Note: the PDK is modified. The flow below ran on ASAP7 with modified .lib files, in which the cells' delays, pin capacitances and power were randomly rescaled. The results are therefore not those of the original ASAP7. The other PDK files (.lef, .gds, wire RC) are unchanged.

## src/rtl/truth_sweep_ctrl.sv

```systemverilog
// Sweeps all 2^N_IN input vectors into a combinational unit and checks the responses against EXPECTED.
// Latency: 2^N_IN*(SETTLE+2)+1 cycles from accepted start to done; start is sampled only while idle.
// Optional zero-response counter is built when TRUTH_SWEEP_ZERO_CNT_EN is defined.
module truth_sweep_ctrl #(
   parameter int N_IN   = 3,
   parameter int N_OUT  = 2,
   parameter int SETTLE = 2,
   parameter logic [N_OUT*(2**N_IN)-1:0] EXPECTED = 16'hE994
) (
   input  logic              clk,
   input  logic              rst,
   input  logic              start,
   output logic [N_IN-1:0]   dut_in,
   input  logic [N_OUT-1:0]  dut_out,
   output logic              busy,
   output logic              done,
   output logic              pass,
   output logic [N_IN:0]     err_count,
   output logic              fail_seen,
   output logic [N_IN-1:0]   first_fail
`ifdef TRUTH_SWEEP_ZERO_CNT_EN
   ,
   output logic [N_IN:0]     zero_count
`endif
);

   localparam int CW = (SETTLE > 1) ? $clog2(SETTLE + 1) : 1;
   localparam logic [N_IN-1:0] IDX_LAST = {N_IN{1'b1}};

   typedef enum logic [2:0] {
      S_IDLE,
      S_DRIVE,
      S_WAIT,
      S_SAMPLE,
      S_FINISH
   } state_t;

   state_t          state_q;
   state_t          state_d;
   logic [N_IN-1:0] idx_q;
   logic [CW-1:0]   cnt_q;
   logic            mismatch;

   assign mismatch = (dut_out != EXPECTED[idx_q*N_OUT +: N_OUT]);

   always_ff @(posedge clk) begin
      if (rst) begin
         state_q <= S_IDLE;
      end else begin
         state_q <= state_d;
      end
   end

   always_comb begin
      state_d = state_q;
      case (state_q)
         S_IDLE:   if (start) state_d = S_DRIVE;
         S_DRIVE:  state_d = (SETTLE == 0) ? S_SAMPLE : S_WAIT;
         S_WAIT:   if (cnt_q == CW'(1)) state_d = S_SAMPLE;
         S_SAMPLE: state_d = (idx_q == IDX_LAST) ? S_FINISH : S_DRIVE;
         S_FINISH: state_d = S_IDLE;
         default:  state_d = S_IDLE;
      endcase
   end

   // Results are registered and hold in IDLE until the next accepted start.
   always_ff @(posedge clk) begin
      if (rst) begin
         idx_q      <= '0;
         cnt_q      <= '0;
         dut_in     <= '0;
         busy       <= 1'b0;
         done       <= 1'b0;
         pass       <= 1'b0;
         err_count  <= '0;
         fail_seen  <= 1'b0;
         first_fail <= '0;
`ifdef TRUTH_SWEEP_ZERO_CNT_EN
         zero_count <= '0;
`endif
      end else begin
         done <= 1'b0;
         case (state_q)
            S_IDLE: begin
               if (start) begin
                  idx_q      <= '0;
                  err_count  <= '0;
                  fail_seen  <= 1'b0;
                  first_fail <= '0;
                  pass       <= 1'b0;
                  busy       <= 1'b1;
`ifdef TRUTH_SWEEP_ZERO_CNT_EN
                  zero_count <= '0;
`endif
               end
            end
            S_DRIVE: begin
               dut_in <= idx_q;
               cnt_q  <= CW'(SETTLE);
            end
            S_WAIT: begin
               cnt_q <= cnt_q - 1'b1;
            end
            S_SAMPLE: begin
               if (mismatch) begin
                  err_count <= err_count + 1'b1;
                  if (!fail_seen) begin
                     first_fail <= idx_q;
                     fail_seen  <= 1'b1;
                  end
               end
`ifdef TRUTH_SWEEP_ZERO_CNT_EN
               if (dut_out == '0) zero_count <= zero_count + 1'b1;
`endif
               if (idx_q != IDX_LAST) idx_q <= idx_q + 1'b1;
            end
            S_FINISH: begin
               done   <= 1'b1;
               busy   <= 1'b0;
               pass   <= (err_count == '0);
               dut_in <= '0;
            end
            default: ;
         endcase
      end
   end

endmodule

```

## config.mk

```make
export PLATFORM = asap7
export DESIGN_NAME = truth_sweep_ctrl
export DESIGN_NICKNAME = d
export VERILOG_FILES = /design/src/rtl/truth_sweep_ctrl.sv
export SDC_FILE = /design/constraint.sdc
export NUM_CORES = 1
export LEC_CHECK = 0
export ABC_AREA = 1
export BUFFER_PORTS_ARGS = -buffer_cell BUFx2_ASAP7_75t_R
export CAP_MARGIN = 20
export CORE_MARGIN = 1.5
export CORE_UTILIZATION = 29
export CORNER = TC
export CTS_CLUSTER_DIAMETER = 50
export DETAILED_ROUTE_END_ITERATION = 8
export HOLD_SLACK_MARGIN = 2.0
export PLACE_DENSITY = 0.56
export SLEW_MARGIN = 10
export SYNTH_ARGS = -nofsm -noshare
export SYNTH_HDL_FRONTEND = slang
export SYNTH_SLANG_ARGS = --single-unit
export TC_NLDM_LIB_FILES = /design/modified/asap7sc7p5t_AO_RVT_TT_nldm_211120.lib /design/modified/asap7sc7p5t_INVBUF_RVT_TT_nldm_220122.lib /design/modified/asap7sc7p5t_OA_RVT_TT_nldm_211120.lib /design/modified/asap7sc7p5t_SIMPLE_RVT_TT_nldm_211120.lib /design/modified/asap7sc7p5t_SEQ_RVT_TT_nldm_220123.lib
```

## constraint.sdc

```tcl
# times in ps, capacitances in fF
create_clock -name clk -period 200 [get_ports clk]
set_clock_uncertainty 20 [all_clocks]
set_input_delay 60 -clock clk [delete_from_list [all_inputs] [get_ports clk]]
set_output_delay 60 -clock clk [all_outputs]
set_load 2 [all_outputs]
```

## asap7_excerpts/config.mk

```make
# Excerpt of asap7/config.mk
# The design's config.mk overrides what is set with ?=.
export DONT_USE_CELLS          = *x1p*_ASAP7* *xp*_ASAP7*
export DONT_USE_CELLS          += SDF* ICG*
export IO_PLACER_H             ?= M4
export IO_PLACER_V             ?= M5
export MIN_ROUTING_LAYER       ?= M2
export MIN_CLK_ROUTING_LAYER   ?= M4
export MAX_ROUTING_LAYER       ?= M7
```

## asap7_excerpts/tech.lef

```lef
# Excerpt of asap7/lef/asap7_tech_1x_201209.lef
LAYER M1
  TYPE ROUTING ;
  DIRECTION VERTICAL ;
  PITCH 0.036 ;
  WIDTH 0.018 ;
END M1
LAYER M2
  TYPE ROUTING ;
  DIRECTION HORIZONTAL ;
  WIDTH 0.018 ;
  PITCH 0.045 0.036 ;
END M2
LAYER M3
  TYPE ROUTING ;
  DIRECTION VERTICAL ;
  PITCH 0.036 ;
  WIDTH 0.018 ;
END M3
LAYER M4
  TYPE ROUTING ;
  DIRECTION HORIZONTAL ;
  PITCH 0.048 ;
  WIDTH 0.024 ;
END M4
LAYER M5
  TYPE ROUTING ;
  DIRECTION VERTICAL ;
  PITCH 0.048 ;
  WIDTH 0.024 ;
END M5
LAYER M6
  TYPE ROUTING ;
  DIRECTION HORIZONTAL ;
  PITCH 0.064 ;
  WIDTH 0.032 ;
END M6
LAYER M7
  TYPE ROUTING ;
  DIRECTION VERTICAL ;
  PITCH 0.064 ;
  WIDTH 0.032 ;
  TYPE ROUTING ;
  DIRECTION VERTICAL ;
END M7
# Excerpt of asap7/lef/asap7sc7p5t_28_R_1x_220121a.lef
SITE asap7sc7p5t
  CLASS CORE ;
  SIZE 0.054 BY 0.270 ;
END asap7sc7p5t
```

## asap7_excerpts/setRC.tcl

```tcl
# Excerpt of asap7/setRC.tcl
# kohm/um and fF/um, for estimates until the routed wires are extracted.
set_layer_rc -layer M2 -resistance 4.62311E-02 -capacitance 1.84542E-01
set_layer_rc -layer M3 -resistance 3.63251E-02 -capacitance 1.53955E-01
set_layer_rc -layer M4 -resistance 2.03083E-02 -capacitance 1.89434E-01
set_layer_rc -layer M5 -resistance 1.93005E-02 -capacitance 1.71593E-01
set_layer_rc -layer M6 -resistance 1.18619E-02 -capacitance 1.76146E-01
set_layer_rc -layer M7 -resistance 1.25311E-02 -capacitance 1.47030E-01
set_wire_rc -signal -resistance 3.23151E-02 -capacitance 1.73323E-01
set_wire_rc -clock -resistance 5.13971E-02 -capacitance 1.44549E-01
```

## asap7_excerpts/modified/cells.lib

```liberty
/* modified .lib: these are not the original PDK's values */
/* Excerpt of the modified library that the flow read. It holds, for a selection of cell families,
   the type with the most instances after synthesis of run 1. Some cells of the worst setup path
   after layout of run 1 are included. Delay tables are given for some arcs of that path, cut to the
   rows and columns near its slews and loads. Further tables are examples, with their first few
   index points only. All files have the units and conditions of the first. Other cells, attributes
   and tables are omitted. */
/* /design/modified/asap7sc7p5t_AO_RVT_TT_nldm_211120.lib (modified) */
library (asap7sc7p5t_AO_RVT_TT_nldm_211120) {
  delay_model : table_lookup;
  capacitive_load_unit (1,ff);
  leakage_power_unit : "1pW";
  time_unit : "1ps";
  voltage_unit : "1V";
  input_threshold_pct_fall : 50;
  input_threshold_pct_rise : 50;
  nom_voltage : 0.7;
  output_threshold_pct_fall : 50;
  output_threshold_pct_rise : 50;
  slew_lower_threshold_pct_fall : 10;
  slew_lower_threshold_pct_rise : 10;
  slew_upper_threshold_pct_fall : 90;
  slew_upper_threshold_pct_rise : 90;
  lu_table_template (delay_template_7x7_x1) {
    variable_1 : input_net_transition;
    variable_2 : total_output_net_capacitance;
  }
  cell (AO21x1_ASAP7_75t_R) {
    area : 0.08748;
    leakage_power () {
      value : 84.9331;
    }
    pin (Y) {
      direction : output;
      function : "(A1 * A2) + (B)";
      max_capacitance : 46.08;
      timing () {
        related_pin : "A1";
        timing_sense : positive_unate;
        timing_type : combinational;
        cell_rise (delay_template_7x7_x1) {
          index_1 ("5, 10, 20");
          index_2 ("0.72, 1.44, 2.88");
          values ( \
            "15.8188, 18.9236, 24.5654", \
            "16.8699, 19.9732, 25.6098", \
            "18.8007, 21.9073, 27.5553" \
          );
        }
      }
    }
    pin (A1) {
      direction : input;
      capacitance : 0.533784;
    }
    pin (A2) {
      direction : input;
      capacitance : 0.547219;
    }
    pin (B) {
      direction : input;
      capacitance : 0.547908;
    }
  }
}
/* /design/modified/asap7sc7p5t_INVBUF_RVT_TT_nldm_220122.lib (modified) */
library (asap7sc7p5t_INVBUF_RVT_TT_nldm_211120) {
  lu_table_template (delay_template_7x7_x1) {
    variable_1 : input_net_transition;
    variable_2 : total_output_net_capacitance;
  }
  power_lut_template (power_template_7x7_x1) {
    variable_1 : input_transition_time;
    variable_2 : total_output_net_capacitance;
  }
  cell (BUFx2_ASAP7_75t_R) {
    area : 0.0729;
    leakage_power () {
      value : 122.783;
    }
    pin (Y) {
      direction : output;
      function : "A";
      max_capacitance : 92.16;
    }
    pin (A) {
      direction : input;
      capacitance : 0.470166;
    }
  }
  cell (BUFx6f_ASAP7_75t_R) {
    area : 0.1458;
    pin (Y) {
      direction : output;
      function : "A";
      max_capacitance : 184.32;
      timing () {
        related_pin : "A";
        timing_sense : positive_unate;
        timing_type : combinational;
        cell_rise (delay_template_7x7_x1) {
          index_1 ("10, 20");
          index_2 ("2.88, 5.76, 11.52");
          values ( \
            "16.7483, 19.2131, 23.5569", \
            "20.12, 22.5748, 26.9006" \
          );
        }
      }
    }
    pin (A) {
      direction : input;
      capacitance : 1.05853;
    }
  }
  cell (INVx1_ASAP7_75t_R) {
    area : 0.04374;
    leakage_power () {
      value : 30.6953;
    }
    pin (Y) {
      direction : output;
      function : "!A";
      max_capacitance : 46.08;
      internal_power () {
        related_pin : "A";
        rise_power (power_template_7x7_x1) {
          index_1 ("5, 10, 20");
          index_2 ("0.72, 1.44, 2.88");
          values ( \
            "0.124008, 0.127252, 0.129444", \
            "0.118562, 0.121623, 0.12256", \
            "0.116652, 0.118587, 0.122434" \
          );
        }
      }
    }
    pin (A) {
      direction : input;
      capacitance : 0.557935;
    }
  }
  cell (INVx2_ASAP7_75t_R) {
    area : 0.05832;
    pin (Y) {
      direction : output;
      function : "!A";
      max_capacitance : 92.16;
      timing () {
        related_pin : "A";
        timing_sense : negative_unate;
        timing_type : combinational;
        cell_rise (delay_template_7x7_x1) {
          index_1 ("20, 40");
          index_2 ("1.44, 2.88, 5.76");
          values ( \
            "8.85656, 11.8554, 16.6244", \
            "11.8951, 16.0668, 22.249" \
          );
        }
      }
    }
    pin (A) {
      direction : input;
      capacitance : 1.07353;
    }
  }
}
/* /design/modified/asap7sc7p5t_OA_RVT_TT_nldm_211120.lib (modified) */
library (asap7sc7p5t_OA_RVT_TT_nldm_211120) {
  lu_table_template (delay_template_7x7_x1) {
    variable_1 : input_net_transition;
    variable_2 : total_output_net_capacitance;
  }
  cell (OAI21x1_ASAP7_75t_R) {
    area : 0.11664;
    leakage_power () {
      value : 81.2493;
    }
    pin (Y) {
      direction : output;
      function : "(!A1 * !A2) + (!B)";
      max_capacitance : 46.08;
      timing () {
        related_pin : "A1";
        timing_sense : negative_unate;
        timing_type : combinational;
        cell_rise (delay_template_7x7_x1) {
          index_1 ("5, 10, 20");
          index_2 ("0.72, 1.44");
          values ( \
            "11.778, 15.0268", \
            "13.5074, 16.7888", \
            "17.0945, 20.5462" \
          );
        }
      }
    }
    pin (A1) {
      direction : input;
      capacitance : 1.17914;
    }
    pin (A2) {
      direction : input;
      capacitance : 1.00965;
    }
    pin (B) {
      direction : input;
      capacitance : 1.32573;
    }
  }
}
/* /design/modified/asap7sc7p5t_SIMPLE_RVT_TT_nldm_211120.lib (modified) */
library (asap7sc7p5t_SIMPLE_RVT_TT_nldm_211120) {
  lu_table_template (delay_template_7x7_x1) {
    variable_1 : input_net_transition;
    variable_2 : total_output_net_capacitance;
  }
  power_lut_template (power_template_7x7_x1) {
    variable_1 : input_transition_time;
    variable_2 : total_output_net_capacitance;
  }
  cell (AND2x2_ASAP7_75t_R) {
    area : 0.08748;
    leakage_power () {
      value : 127.318;
    }
    pin (Y) {
      direction : output;
      function : "(A * B)";
      max_capacitance : 92.16;
      timing () {
        related_pin : "A";
        timing_sense : positive_unate;
        timing_type : combinational;
        cell_rise (delay_template_7x7_x1) {
          index_1 ("5, 10, 20");
          index_2 ("1.44, 2.88");
          values ( \
            "13.1465, 15.5707", \
            "13.9659, 16.3828", \
            "15.5278, 17.9405" \
          );
        }
      }
    }
    pin (A) {
      direction : input;
      capacitance : 0.589658;
    }
    pin (B) {
      direction : input;
      capacitance : 0.642113;
    }
  }
  cell (NAND2x1_ASAP7_75t_R) {
    area : 0.08748;
    leakage_power () {
      value : 76.6378;
    }
    pin (Y) {
      direction : output;
      function : "(!A) + (!B)";
      max_capacitance : 46.08;
      timing () {
        related_pin : "A";
        timing_sense : negative_unate;
        timing_type : combinational;
        cell_rise (delay_template_7x7_x1) {
          index_1 ("5, 10");
          index_2 ("0.72, 1.44");
          values ( \
            "6.64134, 8.53843", \
            "7.7392, 9.69856" \
          );
        }
      }
      internal_power () {
        related_pin : "B";
        rise_power (power_template_7x7_x1) {
          index_1 ("5, 10");
          index_2 ("0.72, 1.44, 2.88");
          values ( \
            "0.133788, 0.13911, 0.14342", \
            "0.128524, 0.132694, 0.137517" \
          );
        }
      }
    }
    pin (A) {
      direction : input;
      capacitance : 0.821852;
    }
    pin (B) {
      direction : input;
      capacitance : 0.821975;
    }
  }
  cell (NOR2x1_ASAP7_75t_R) {
    area : 0.08748;
    leakage_power () {
      value : 85.3453;
    }
    pin (Y) {
      direction : output;
      function : "(!A * !B)";
      max_capacitance : 46.08;
      timing () {
        related_pin : "A";
        timing_sense : negative_unate;
        timing_type : combinational;
        cell_rise (delay_template_7x7_x1) {
          index_1 ("5, 10");
          index_2 ("0.72, 1.44");
          values ( \
            "9.4011, 12.243", \
            "10.9242, 13.7885" \
          );
        }
      }
    }
    pin (A) {
      direction : input;
      capacitance : 1.02139;
    }
    pin (B) {
      direction : input;
      capacitance : 1.03752;
    }
  }
  cell (OR3x1_ASAP7_75t_R) {
    area : 0.08748;
    leakage_power () {
      value : 68.1627;
    }
    pin (Y) {
      direction : output;
      function : "(A) + (B) + (C)";
      max_capacitance : 46.08;
      timing () {
        related_pin : "A";
        timing_sense : positive_unate;
        timing_type : combinational;
        cell_rise (delay_template_7x7_x1) {
          index_1 ("5, 10, 20");
          index_2 ("0.72, 1.44");
          values ( \
            "10.9099, 13.4193", \
            "12.2839, 14.7886", \
            "14.6414, 17.1522" \
          );
        }
      }
    }
    pin (A) {
      direction : input;
      capacitance : 0.703896;
    }
    pin (B) {
      direction : input;
      capacitance : 0.658144;
    }
    pin (C) {
      direction : input;
      capacitance : 0.658484;
    }
  }
  cell (XOR2x2_ASAP7_75t_R) {
    area : 0.16038;
    leakage_power () {
      value : 229.723;
    }
    pin (Y) {
      direction : output;
      function : "(A * !B) + (!A * B)";
      max_capacitance : 92.16;
      timing () {
        related_pin : "A";
        timing_sense : positive_unate;
        timing_type : combinational;
        when : "!B";
        cell_rise (delay_template_7x7_x1) {
          index_1 ("5, 10, 20");
          index_2 ("1.44, 2.88");
          values ( \
            "14.7823, 17.2893", \
            "15.5564, 18.0617", \
            "16.9918, 19.4854" \
          );
        }
      }
    }
    pin (A) {
      direction : input;
      capacitance : 0.837962;
    }
    pin (B) {
      direction : input;
      capacitance : 0.884548;
    }
  }
}
/* /design/modified/asap7sc7p5t_SEQ_RVT_TT_nldm_220123.lib (modified) */
library (asap7sc7p5t_SEQ_RVT_TT_nldm_220123) {
  lu_table_template (delay_template_7x7) {
    variable_1 : input_net_transition;
    variable_2 : total_output_net_capacitance;
  }
  power_lut_template (passive_power_template_7x1) {
    variable_1 : input_transition_time;
  }
  cell (DFFHQNx1_ASAP7_75t_R) {
    area : 0.2916;
    leakage_power () {
      value : 144.734;
    }
    pin (QN) {
      direction : output;
      function : "IQN";
      max_capacitance : 46.08;
      timing () {
        related_pin : "CLK";
        timing_sense : non_unate;
        timing_type : rising_edge;
        cell_fall (delay_template_7x7) {
          index_1 ("20, 40, 80, 160");
          index_2 ("1.44, 2.88");
          values ( \
            "45.0679, 51.803", \
            "49.6278, 56.3615", \
            "55.8944, 62.6318", \
            "64.3458, 71.0805" \
          );
        }
      }
    }
    pin (CLK) {
      direction : input;
      capacitance : 0.450999;
      internal_power () {
        when : "(!D * !QN)";
        fall_power (passive_power_template_7x1) {
          index_1 ("5, 10");
          values ( \
            "0.619744, 0.616037" \
          );
        }
      }
    }
    pin (D) {
      direction : input;
      capacitance : 0.530881;
    }
    ff (IQN,IQNN) {
      clocked_on : "CLK";
      next_state : "!D";
    }
  }
}
```

The following results are with the modified .lib, not the original.
Cells and area after synthesis of run 1, for the excerpt's cell types.
Instances and area: INVx1 (count 30, area 1.312 um^2); DFFHQNx1 (count 24, area 6.998 um^2); NAND2x1 (count 24, area 2.100 um^2); AND2x2 (count 10, area 0.875 um^2); AO21x1 (count 10, area 0.875 um^2); OR3x1 (count 5, area 0.437 um^2); INVx2 (count 4, area 0.233 um^2); XOR2x2 (count 3, area 0.481 um^2); NOR2x1 (count 3, area 0.262 um^2); BUFx2 (count 2, area 0.146 um^2); OAI21x1 (count 1, area 0.117 um^2); other types (17) (count 44, area 6.094 um^2); all cells (count 160, area 19.931 um^2).

Cell delays on the worst setup path of the routed design of run 1. Loads are pin plus wire capacitance. Wire resistance can move a delay away from a plain table lookup.

Kind: reg2out. Launch clock arrival: 50.6 ps.

Arcs: DFFHQNx1 (pins CLK to QN, edge in and out rise to fall, input wire delay 0.0 ps, input transition 43.4 ps, fanout 2, load capacitance 1.96 fF, cell delay 52.5 ps); INVx2 (pins A to Y, edge in and out fall to rise, input wire delay 0.2 ps, input transition 23.7 ps, fanout 2, load capacitance 1.95 fF, cell delay 10.5 ps); BUFx6f (pins A to Y, edge in and out rise to rise, input wire delay 0.2 ps, input transition 12.0 ps, fanout 1, load capacitance 2.16 fF, cell delay 16.8 ps).

Data arrival time: 131.0 ps. Required time: 120.0 ps. Setup slack: -11.0 ps.

The following results are with the modified .lib, not the original.
==> results_dict.tcl, run 1 <==
set metrics [dict create \
    maxCapViolations 0 \
    setup_ws_ps -11.0 \
    switching_share_pct 32.1 \
    dr_wl_m4_um 23 \
    path_max_fanout 2 \
    reg2reg_slack_ps 7 \
    synth_area_leaders "DFFHQNx1, NAND2x1, INVx1, NAND3x1, NAND2x2" \
    portBuffers 18 \
    cts.htree.levels 1 \
    hpwl_um 262 \
    pre_cts_ws_ps -0.236 \
    diodes 0 \
    grt_max_degree 14 \
    core_um2 66.9 \
    clk_latency_ps 50 \
    rsz0062_at_grt "true" \
    drtIter0Drc 8 \
    synth_compound_area_share_pct 12.7 \
    holdPathEnd "pass$_SDFFE_PP0P_" \
    worst_pin_slew_ps 43.4 \
    hold_ws_ps 24.3 \
    highest_layer "M5" \
    synthFlopType "DFFHQNx1" \
    seq_area_um2 7.01 \
    crit_buf_inv 2 \
    cp.depth 2 \
    ys_warn_count 1 \
    worst-endpoint-required_ps 120 \
    path_class "reg2out" \
    num_vias 1287 \
    synth_nets 165 \
    die_x_um 11.3 \
    p_clk_share_pct 17.6 \
    firstDrtPassIters 2 \
    post-synth-top-count-cell "INVx1" \
    track_usage_pct 3.38 \
    syn2layout_area_growth_pct 32.7 \
    start_kind "flip-flop" \
    overflow 0 \
    grt_pass1_wl_um 556 \
    clkTransAtPathRegs_ps 43 \
    avgSynthCellArea_um2 0.125 \
    cts_buffer_depth 2 \
    ant_nets 0 \
    finalSetupViolCount 14 \
    endpoint_kind "output port" \
    fin_cells 270 \
    synth_comb_area_leader "simple AND/OR/NAND/NOR gates" \
    drt_wl_total_um 338 \
    hold-path-cell-count 3 \
    drv_slew 0 \
    fin_nets 216 \
    cpPeakStageDelay_ps 52 \
    die_y_um 11.3 \
    worstPathCellList "INVx2 > BUFx6f" \
    post_synth_xor_area_fraction_pct 4.10 \
    slew_headroom_pct 86.4 \
    ys_seq_elements 24 \
    yosys.cell_types.count 28 \
    initial_core_util_pct 29.8 \
    path_delay_family "flip-flops" \
    crit_path_top_delay_cell "DFFHQNx1" \
    fmax_ghz 4.74 \
    num_rows 30 \
    r2r_cells 9 \
    internal_power_mw 0.241 \
    cts.sinks 24 \
    gp_congestion 0.514 \
    fin_crit_sh_pct 105 \
    syn-cell-area_um2 19.9 \
    combPwrFrac_pct 32.2 \
    cts_tree "done" \
    netlist_instances 160 \
    yosysTopAreaCell "DFFHQNx1" \
    fillers 342 \
    avgViaCountPerCell 4.77 \
    m2_length_um 133 \
    cellPowerDensity_nw_per_um2 13400 \
    synth_simple_gate_area_share_pct 37.2 \
    hp-class "in2reg" \
    drc 0 \
    violations "negative setup slack" \
    hold_viol 0 \
    multi_input_area_um2 10.7 \
    fin_crit_ps 211 \
    first_global_vias 1300 \
    pwr-share-seq_pct 50.1 \
    critPathArrivalTime_ps 131 \
    p_leak_nw 21.1 \
    vdd_drop_max_mv 3.51 \
    synth.cells.most_frequent "INVx1, DFFHQNx1, NAND2x1" \
    async_flop_share_pct 0 \
    clock-root-buffer "BUFx2" \
    cts_buffers 3 \
    synth-adder-area-share_pct 0 \
    post_drt_wl_per_cell_um 1.25 \
    top_level_ports 19 \
    drive_gt1_share_pct 45.7 \
    status "finished with violations" \
    timing.rr.start "state_q[0]$_SDFFE_PP0P_" \
    min-delay-start "rst" \
    switchingPower_mw 0.114 \
    yosysTopAreaCellShare_pct 35.1 \
    ys_seq_area_share_pct 35.1 \
    die_area_um2 127 \
    wl_m3_um 165 \
    dp_cells 245 \
]
[power groups by stage]
| stage | clock network (mW) | logic, mW | registers, mW |
|---|---|---|---|
| final | 0.0626 | 0.114 | 0.178 |
| after global routing | 0.0671 | 0.122 | 0.179 |
| after CTS | 0.0641 | 0.113 | 0.178 |
| after detailed placement | 0 | 0.107 | 0.186 |
| after global placement | 0 | 0.107 | 0.186 |
| after floorplan | 0 | 0.0882 | 0.186 |
[cells by family after synthesis]
kind of cell              count (synthesis)
AOI/OAI and AO/OA                        24
and+or+nand+nor                          65
DFF                                      24
xor gates and xnor gates                  5
buffers and inverters                    42
[cell type report]
class / count / share of cell area, %
Clock buffer: 4 / 1.27
Sequential cell: 24 / 26.5
Timing Repair Buffer: 48 / 17.0
Inverter: 40 / 7.99
Tap cell: 60 / 6.62
Multi-Input combinational cell: 94 / 40.6
[sequential cells by signal, summed over array words and instances (netlist names), named ones only]
name / count
first_fail: 3
cnt_q: 2
busy: 1
state_q: 3
dut_in: 3
pass: 1
idx_q: 3
err_count: 4
done: 1
fail_seen: 1
[metrics by stage]
step	power (mW)	area, um^2	setup TNS (ps)	util (%)
2_1_floorplan	0.274	19.9	0	-
3_3_place_gp	0.292	23.7	0	35.4
3_5_place_dp	0.292	23.7	-0.236	35.4
4_1_cts	0.355	25.9	-87.9	38.7
5_1_grt	0.367	26.4	-149	39.5
6_report	0.355	26.4	-72.2	39.5
[layer usage]
metal / vias to the layer above / global-route usage [%]
M7: - / 0
M5: 0 / 0.996
M1: 582 / -
M4: 12 / 1.80
M6: 0 / 0
M3: 34 / 6.65
M2: 659 / 7.02
[what timing repair did]
item | 4_1_cts | 5_1_grt
resized for setup | 24 | 1
setup buffers | 15 | 6
endpoints found under the setup margin | 14 | 16
pin swaps | 0 | 1
hold buffers | 0 | 0
[layout by cell type (no fill, tap or decap), drive strengths merged, types with 2 or more instances in the layout]
cell    netlist  layout
AND2         10      10
AO21         11      11
AO22          3       3
AOI21         8       8
BUF           2      52
DFFHQN       24      24
INV          40      40
NAND2        31      31
NAND3        11      11
NOR2          4       4
OR3           5       5
XNOR2         2       2
XOR2          3       3
[worst reg2reg max path: stages, from the launching register on]
cell      delay, ps
DFFHQNx1         57
INVx3            13
NAND3x2          21
INVx6            14
NAND2x2          11
NAND3x1           9
NAND3x1          14
XNOR2x1          16
NAND2x1           7
NAND2x2           5
[how the worst max path moves through the flow]
stage                                    from                          to  slack (ps)
global route        err_count[1]$_SDFFE_PP0P_                err_count[1]         -16
global placement                   dut_out[0]  first_fail[1]$_SDFFE_PP0P_         0.1
CTS                 err_count[3]$_SDFFE_PP0P_                err_count[3]         -11
finish              err_count[1]$_SDFFE_PP0P_                err_count[1]         -11
detailed placement                 dut_out[0]  first_fail[1]$_SDFFE_PP0P_        -0.2
floorplan             state_q[2]$_SDFFE_PP0P_  first_fail[2]$_SDFFE_PP0P_          15
Note: power is estimated with default switching activity, not from simulation.
==> run 2: changes to the inputs <==
--- a/config.mk
+++ b/config.mk
@@ -6,5 +6,4 @@
 export NUM_CORES = 1
 export LEC_CHECK = 0
-export ABC_AREA = 1
 export BUFFER_PORTS_ARGS = -buffer_cell BUFx2_ASAP7_75t_R
 export CAP_MARGIN = 20
==> constraint.sdc (replaced) <==
# times in ps, capacitances in fF
create_clock -name clk -period 200 [get_ports clk]
set_clock_uncertainty 20 [all_clocks]
set_input_delay 10 -clock clk [delete_from_list [all_inputs] [get_ports clk]]
set_output_delay 10 -clock clk [all_outputs]
set_load 2 [all_outputs]
The following results are with the modified .lib, not the original.
==> results_dict.tcl, run 2 <==
set metrics [dict create \
    cts.sinks 24 \
    drt_wl_total_um 410 \
    pre_cts_ws_ps -20.4 \
    yosysTopAreaCell "DFFHQNx1" \
    clock-root-buffer "BUFx2" \
    num_vias 1607 \
    syn-cell-area_um2 20.2 \
    m2_length_um 170 \
    drc 0 \
    final_util_pct 38.8 \
    netlist_instances 167 \
    gp_congestion 0.522 \
    largest_reg_flops 4 \
    initial_core_util_pct 29.9 \
    cellPowerDensity_nw_per_um2 12300 \
    core_um2 67.4 \
    drive_gt1_share_pct 46.3 \
    cts_buffers 3 \
    hold_viol 0 \
    critPathArrivalTime_ps 257 \
    worstPathCellList "BUFx3 > OR5x1 > OA211x2 > OA211x2" \
    slew_headroom_pct 70.8 \
    portBuffers 18 \
    hp-class "in2reg" \
    dp_cells 264 \
    post_drt_wl_per_cell_um 1.49 \
    synth.cells.most_frequent "DFFHQNx1, INVx1, AO21x1" \
    yosysTopAreaCellShare_pct 34.7 \
    violations "negative setup slack" \
    yosys.cell_types.count 27 \
    hpwl_um 310 \
    path_max_fanout 4 \
    crit_path_top_delay_cell "DFFHQNx1" \
    clk_latency_ps 51 \
    path_class "reg2reg" \
    cpPeakStageDelay_ps 61 \
    ys_seq_area_share_pct 34.7 \
    die_y_um 11.3 \
    avgViaCountPerCell 5.82 \
    avgSynthCellArea_um2 0.121 \
    fin_crit_ps 227 \
    track_usage_pct 4.07 \
    async_flop_share_pct 0 \
    drv_slew 0 \
    firstDrtPassIters 2 \
    synth_nets 172 \
    first_global_vias 1459 \
    die_area_um2 128 \
    syn2layout_area_growth_pct 29.7 \
    mostFrequentLayoutCells "BUFx3, BUFx2, DFFHQNx1, INVx1, AO21x1" \
    top_level_ports 19 \
    rsz0062_at_grt "true" \
    fmax_ghz 4.40 \
    seq_area_um2 7.00 \
    clkTransAtPathRegs_ps 43 \
    total_power_mw 0.322 \
    cts_tree "done" \
    cts.htree.levels 1 \
    worst_pin_slew_ps 93.3 \
    ys_seq_elements 24 \
    wl_m3_um 196 \
    grt_pass1_wl_um 664 \
    ys_warn_count 1 \
    overflow 0 \
    largest-register "err_count" \
    multi_input_area_um2 10.9 \
    drtIter0Drc 52 \
    fin_crit_sh_pct 114 \
    ant_nets 0 \
    num_rows 30 \
    dr_wl_m4_um 32 \
    vdd_drop_max_mv 3.64 \
    p_leak_nw 20.6 \
    diodes 0 \
    cts_buffer_depth 2 \
    status "finished with violations" \
    die_x_um 11.3 \
    cp_common_cell "OA211x2" \
    synthFlopType "DFFHQNx1" \
    endpoint_kind "flip-flop" \
    final_common_cell "BUFx3" \
    grt_max_degree 16 \
    finalSetupViolCount 15 \
    fillers 363 \
    start_kind "flip-flop" \
    fin_cells 276 \
    maxCapViolations 0 \
    setup_tns_ps -218 \
    synth_area_leaders "DFFHQNx1, OA21x2, AO21x1, INVx1, AND3x1" \
    worst-endpoint-required_ps 230 \
    setup_ws_ps -27.1 \
    fin_nets 222 \
]
run 2: report_power, final:
part | total, mW | leakage [nW] | internal, mW | switching, mW
registers | 0.171 | 3.33 | 0.163 | 0.00785
clock network | 0.0642 | 0.307 | 0.0205 | 0.0437
logic | 0.0869 | 17.0 | 0.0435 | 0.0435
total | 0.322 | 20.6 | 0.227 | 0.0950
run 2: metal layers:
metal | global-route usage [%] | vias up | part of all wire [%]
M1 | - | 669 | -
M2 | 9.32 | 843 | 41
M3 | 7.92 | 80 | 48
M4 | 1.34 | 15 | 7.8
M5 | 1.19 | 0 | 2.7
M6 | 0 | 0 | 0
M7 | 0 | - | 0
run 2: worst paths after layout:
| kind | start | end | slack (ps) | cells past startpoint |
|---|---|---|---|---|
| worst max-delay path | state_q[1]$_SDFFE_PP0P_ | flip-flop | -27 | 4 |
| worst min-delay path | dut_out[0] | err_count[2]$_SDFFE_PP0P_ | 6 | 5 |
| worst max register to register | state_q[1]$_SDFFE_PP0P_ | flip-flop | -27 | 4 |
| worst min register to register | dut_in[2]$_SDFFE_PP0P_ | dut_in[2]$_SDFFE_PP0P_ | 34 | 2 |
run 2: cell families (layout without fill, tap and decap cells):
group	count (synthesis)	count (layout)	synth area share [%]
flip-flops	24	24	34.7
XOR/XNOR	3	3	2.39
AO/OA/AOI/OAI	49	49	27.3
AND/OR/NAND/NOR	53	53	24.1
buffers and inverters	38	87	11.5
run 2: critical path, delay by kind of cell (launching register included):
kind,cells,cell delay [ps]
flip-flops,1,61
buffers and inverters,1,28
AO/OA/AOI/OAI,2,84
AND/OR/NAND/NOR,1,34
run 2: layout make-up:
class | count | share of cell area (%)
multi-input cells | 105 | 41.7
inverters | 25 | 4.35
flip-flops and latches | 24 | 26.8
clock buffers | 4 | 1.28
repair buffers | 58 | 19.2
well taps | 60 | 6.69
run 2: repair_timing:
item,CTS,global route
hold buffers,5,1
setup endpoints to repair,17,17
pin swaps,3,8
resized for setup,4,3
cloned,0,0
hold endpoints to repair,13,1
setup buffers,0,2
run 2: metrics by stage:
| step | hold slack, ps | cell area [um^2] |
|---|---|---|
| final | 6.26 | 26.1 |
| after global routing | 7.32 | 26.1 |
| after CTS | 2.39 | 25.7 |
| after detailed placement | 27.2 | 25.0 |
| after global placement | 26.8 | 25.0 |
| after floorplan | 17.5 | 20.2 |
==> run 3: changes to the inputs <==
Settings changed: CORE_MARGIN 1.5 to 0.5.
Clock period 200 ps to 275 ps, I/O delays scaled along.
The following results are with the modified .lib, not the original.
==> results_dict.tcl, run 3 (synthesis results as in run 2) <==
set metrics [dict create \
    status "finished clean" \
    maxCapViolations 0 \
    endpoint_kind "flip-flop" \
    hold-path-cell-count 5 \
    largest_reg_flops 4 \
    worst-endpoint-required_ps 304 \
    m4_usage_pct 1.46 \
    timing.rr.start "state_q[1]$_SDFFE_PP0P_" \
    cts.sinks 24 \
    startpoint "state_q[1]$_SDFFE_PP0P_" \
    clkTransAtPathRegs_ps 41 \
    avgViaCountPerCell 5.78 \
    crit_path_top_delay_cell "DFFHQNx1" \
    final_common_cell "BUFx2" \
    drv_slew 0 \
    use_m2_pct 12.5 \
    grt_pass1_wl_um 589 \
    hold_viol 0 \
    die_y_um 9.34 \
    fin_nets 193 \
    total_power_mw 0.215 \
    num_rows 30 \
    gp_congestion 0.511 \
    drc 0 \
    finalSetupViolCount 0 \
    worst_pin_slew_ps 89.9 \
    drt_wl_total_um 354 \
    hold_ws_ps 8.10 \
    setup_tns_ps 0 \
    drive_gt1_share_pct 36.0 \
    initial_core_util_pct 30.1 \
    critPathArrivalTime_ps 288 \
    postCtsSetupBuffers 0 \
    r2r_cells 4 \
    globalRoutem3Util_pct 9.95 \
    fillers 339 \
    dp_cells 239 \
    cellPowerDensity_nw_per_um2 9310 \
    syn2layout_area_growth_pct 14.8 \
    ant_nets 0 \
    track_usage_pct 5.20 \
    firstDrtPassIters 4 \
    worstPathCellList "NOR2x2 > OA211x2 > OR2x2 > OA211x2" \
    num_vias 1423 \
    cpPeakStageDelay_ps 72 \
    cts_buffers 3 \
    postLayoutCellArea_um2 23.1 \
    placed_area_um2 22.6 \
    grt_max_degree 16 \
    slew_headroom_pct 71.9 \
    die_x_um 9.34 \
    top_usage_layer "M2" \
    cts_buffer_depth 2 \
    core_um2 66.9 \
    portBuffers 18 \
    clk_latency_ps 50 \
    fmax_ghz 3.85 \
    p_leak_nw 15.2 \
    start_kind "flip-flop" \
    path_max_fanout 9 \
    first_global_vias 1343 \
    vdd_drop_max_mv 2.32 \
    die_area_um2 87.1 \
    cts.htree.levels 1 \
    cts_tree "done" \
    rsz0062_at_grt "false" \
    clock-root-buffer "BUFx2" \
    hp-class "in2reg" \
    top_level_ports 19 \
    hpwl_um 254 \
    crit_buf_inv 0 \
    largest-register "err_count" \
    path_class "reg2reg" \
    drtIter0Drc 70 \
    fin_crit_sh_pct 94.4 \
    fin_cells 246 \
    diodes 0 \
    min-delay-start "dut_out[1]" \
    mostFrequentLayoutCells "BUFx2, INVx1, DFFHQNx1, AO21x1, OA21x2" \
    path_delay_family "compound AO/OA/AOI/OAI gates" \
    cp.depth 4 \
    overflow 0 \
    fin_crit_ps 260 \
    cp_common_cell "OA211x2" \
    post_drt_wl_per_cell_um 1.44 \
]
==> run 3: changes by cell type in the layout (fill, tap and decap cells not counted), sizes merged <==
cell | previous run | this run
BUF | 62 | 32
==> run 3: path summary, 6_finish.rpt <==
path	to	slack [ps]
min	err_count[2]$_SDFFE_PP0P_	8
max reg2reg	err_count[0]$_SDFFE_PP0P_	15
min reg2reg	dut_in[2]$_SDFFE_PP0P_	35
max	err_count[0]$_SDFFE_PP0P_	15
==> run 3: area by class of cell <==
type / instances / area, um^2 / area share [%]
timing repair buffer: 29 / 2.22 / 9.58
multi-input combinational: 105 / 10.8 / 46.8
clock buffer: 3 / 0.219 / 0.946
sequential: 24 / 7.00 / 30.3
tap: 60 / 1.75 / 7.57
inverter: 25 / 1.11 / 4.79
==> run 3: per-stage QoR <==
| stage | utilization (%) | setup WS (ps) |
|---|---|---|
| after detailed placement | 33.8 | 19.7 |
| after CTS | 34.6 | 14.7 |
| final | 34.6 | 15.4 |
| after global routing | 34.6 | 7.74 |
| after floorplan | - | 38.8 |
| after global placement | 33.8 | 22.0 |
==> run 3: per-layer routing <==
metal | wire (um) | part of all wire (%)
M4 | 20 | 5.6
M5 | 9 | 2.5
M3 | 162 | 46
M2 | 162 | 46
M6 | 0 | 0
M7 | 0 | 0
==> run 3: what timing repair did <==
action | 4_1_cts | 5_1_grt
setup endpoints to repair | 0 | 0
resized for setup | 0 | 0
endpoints found under the hold margin | 10 | 0
hold buffers | 4 | 0
==> run 3: worst reg2reg max path: stages, from the launching register on <==
cell and delay [ps]:
DFFHQNx1 72, NOR2x2 32, OA211x2 70, OR2x2 26, OA211x2 38
==> run 3: where the power goes <==
part | switching, mW | total (mW) | internal, mW
Sequential | 0.00704 | 0.126 | 0.119
Combinational | 0.0272 | 0.0499 | 0.0226
Clock | 0.0301 | 0.0396 | 0.00952
Total | 0.0643 | 0.215 | 0.151
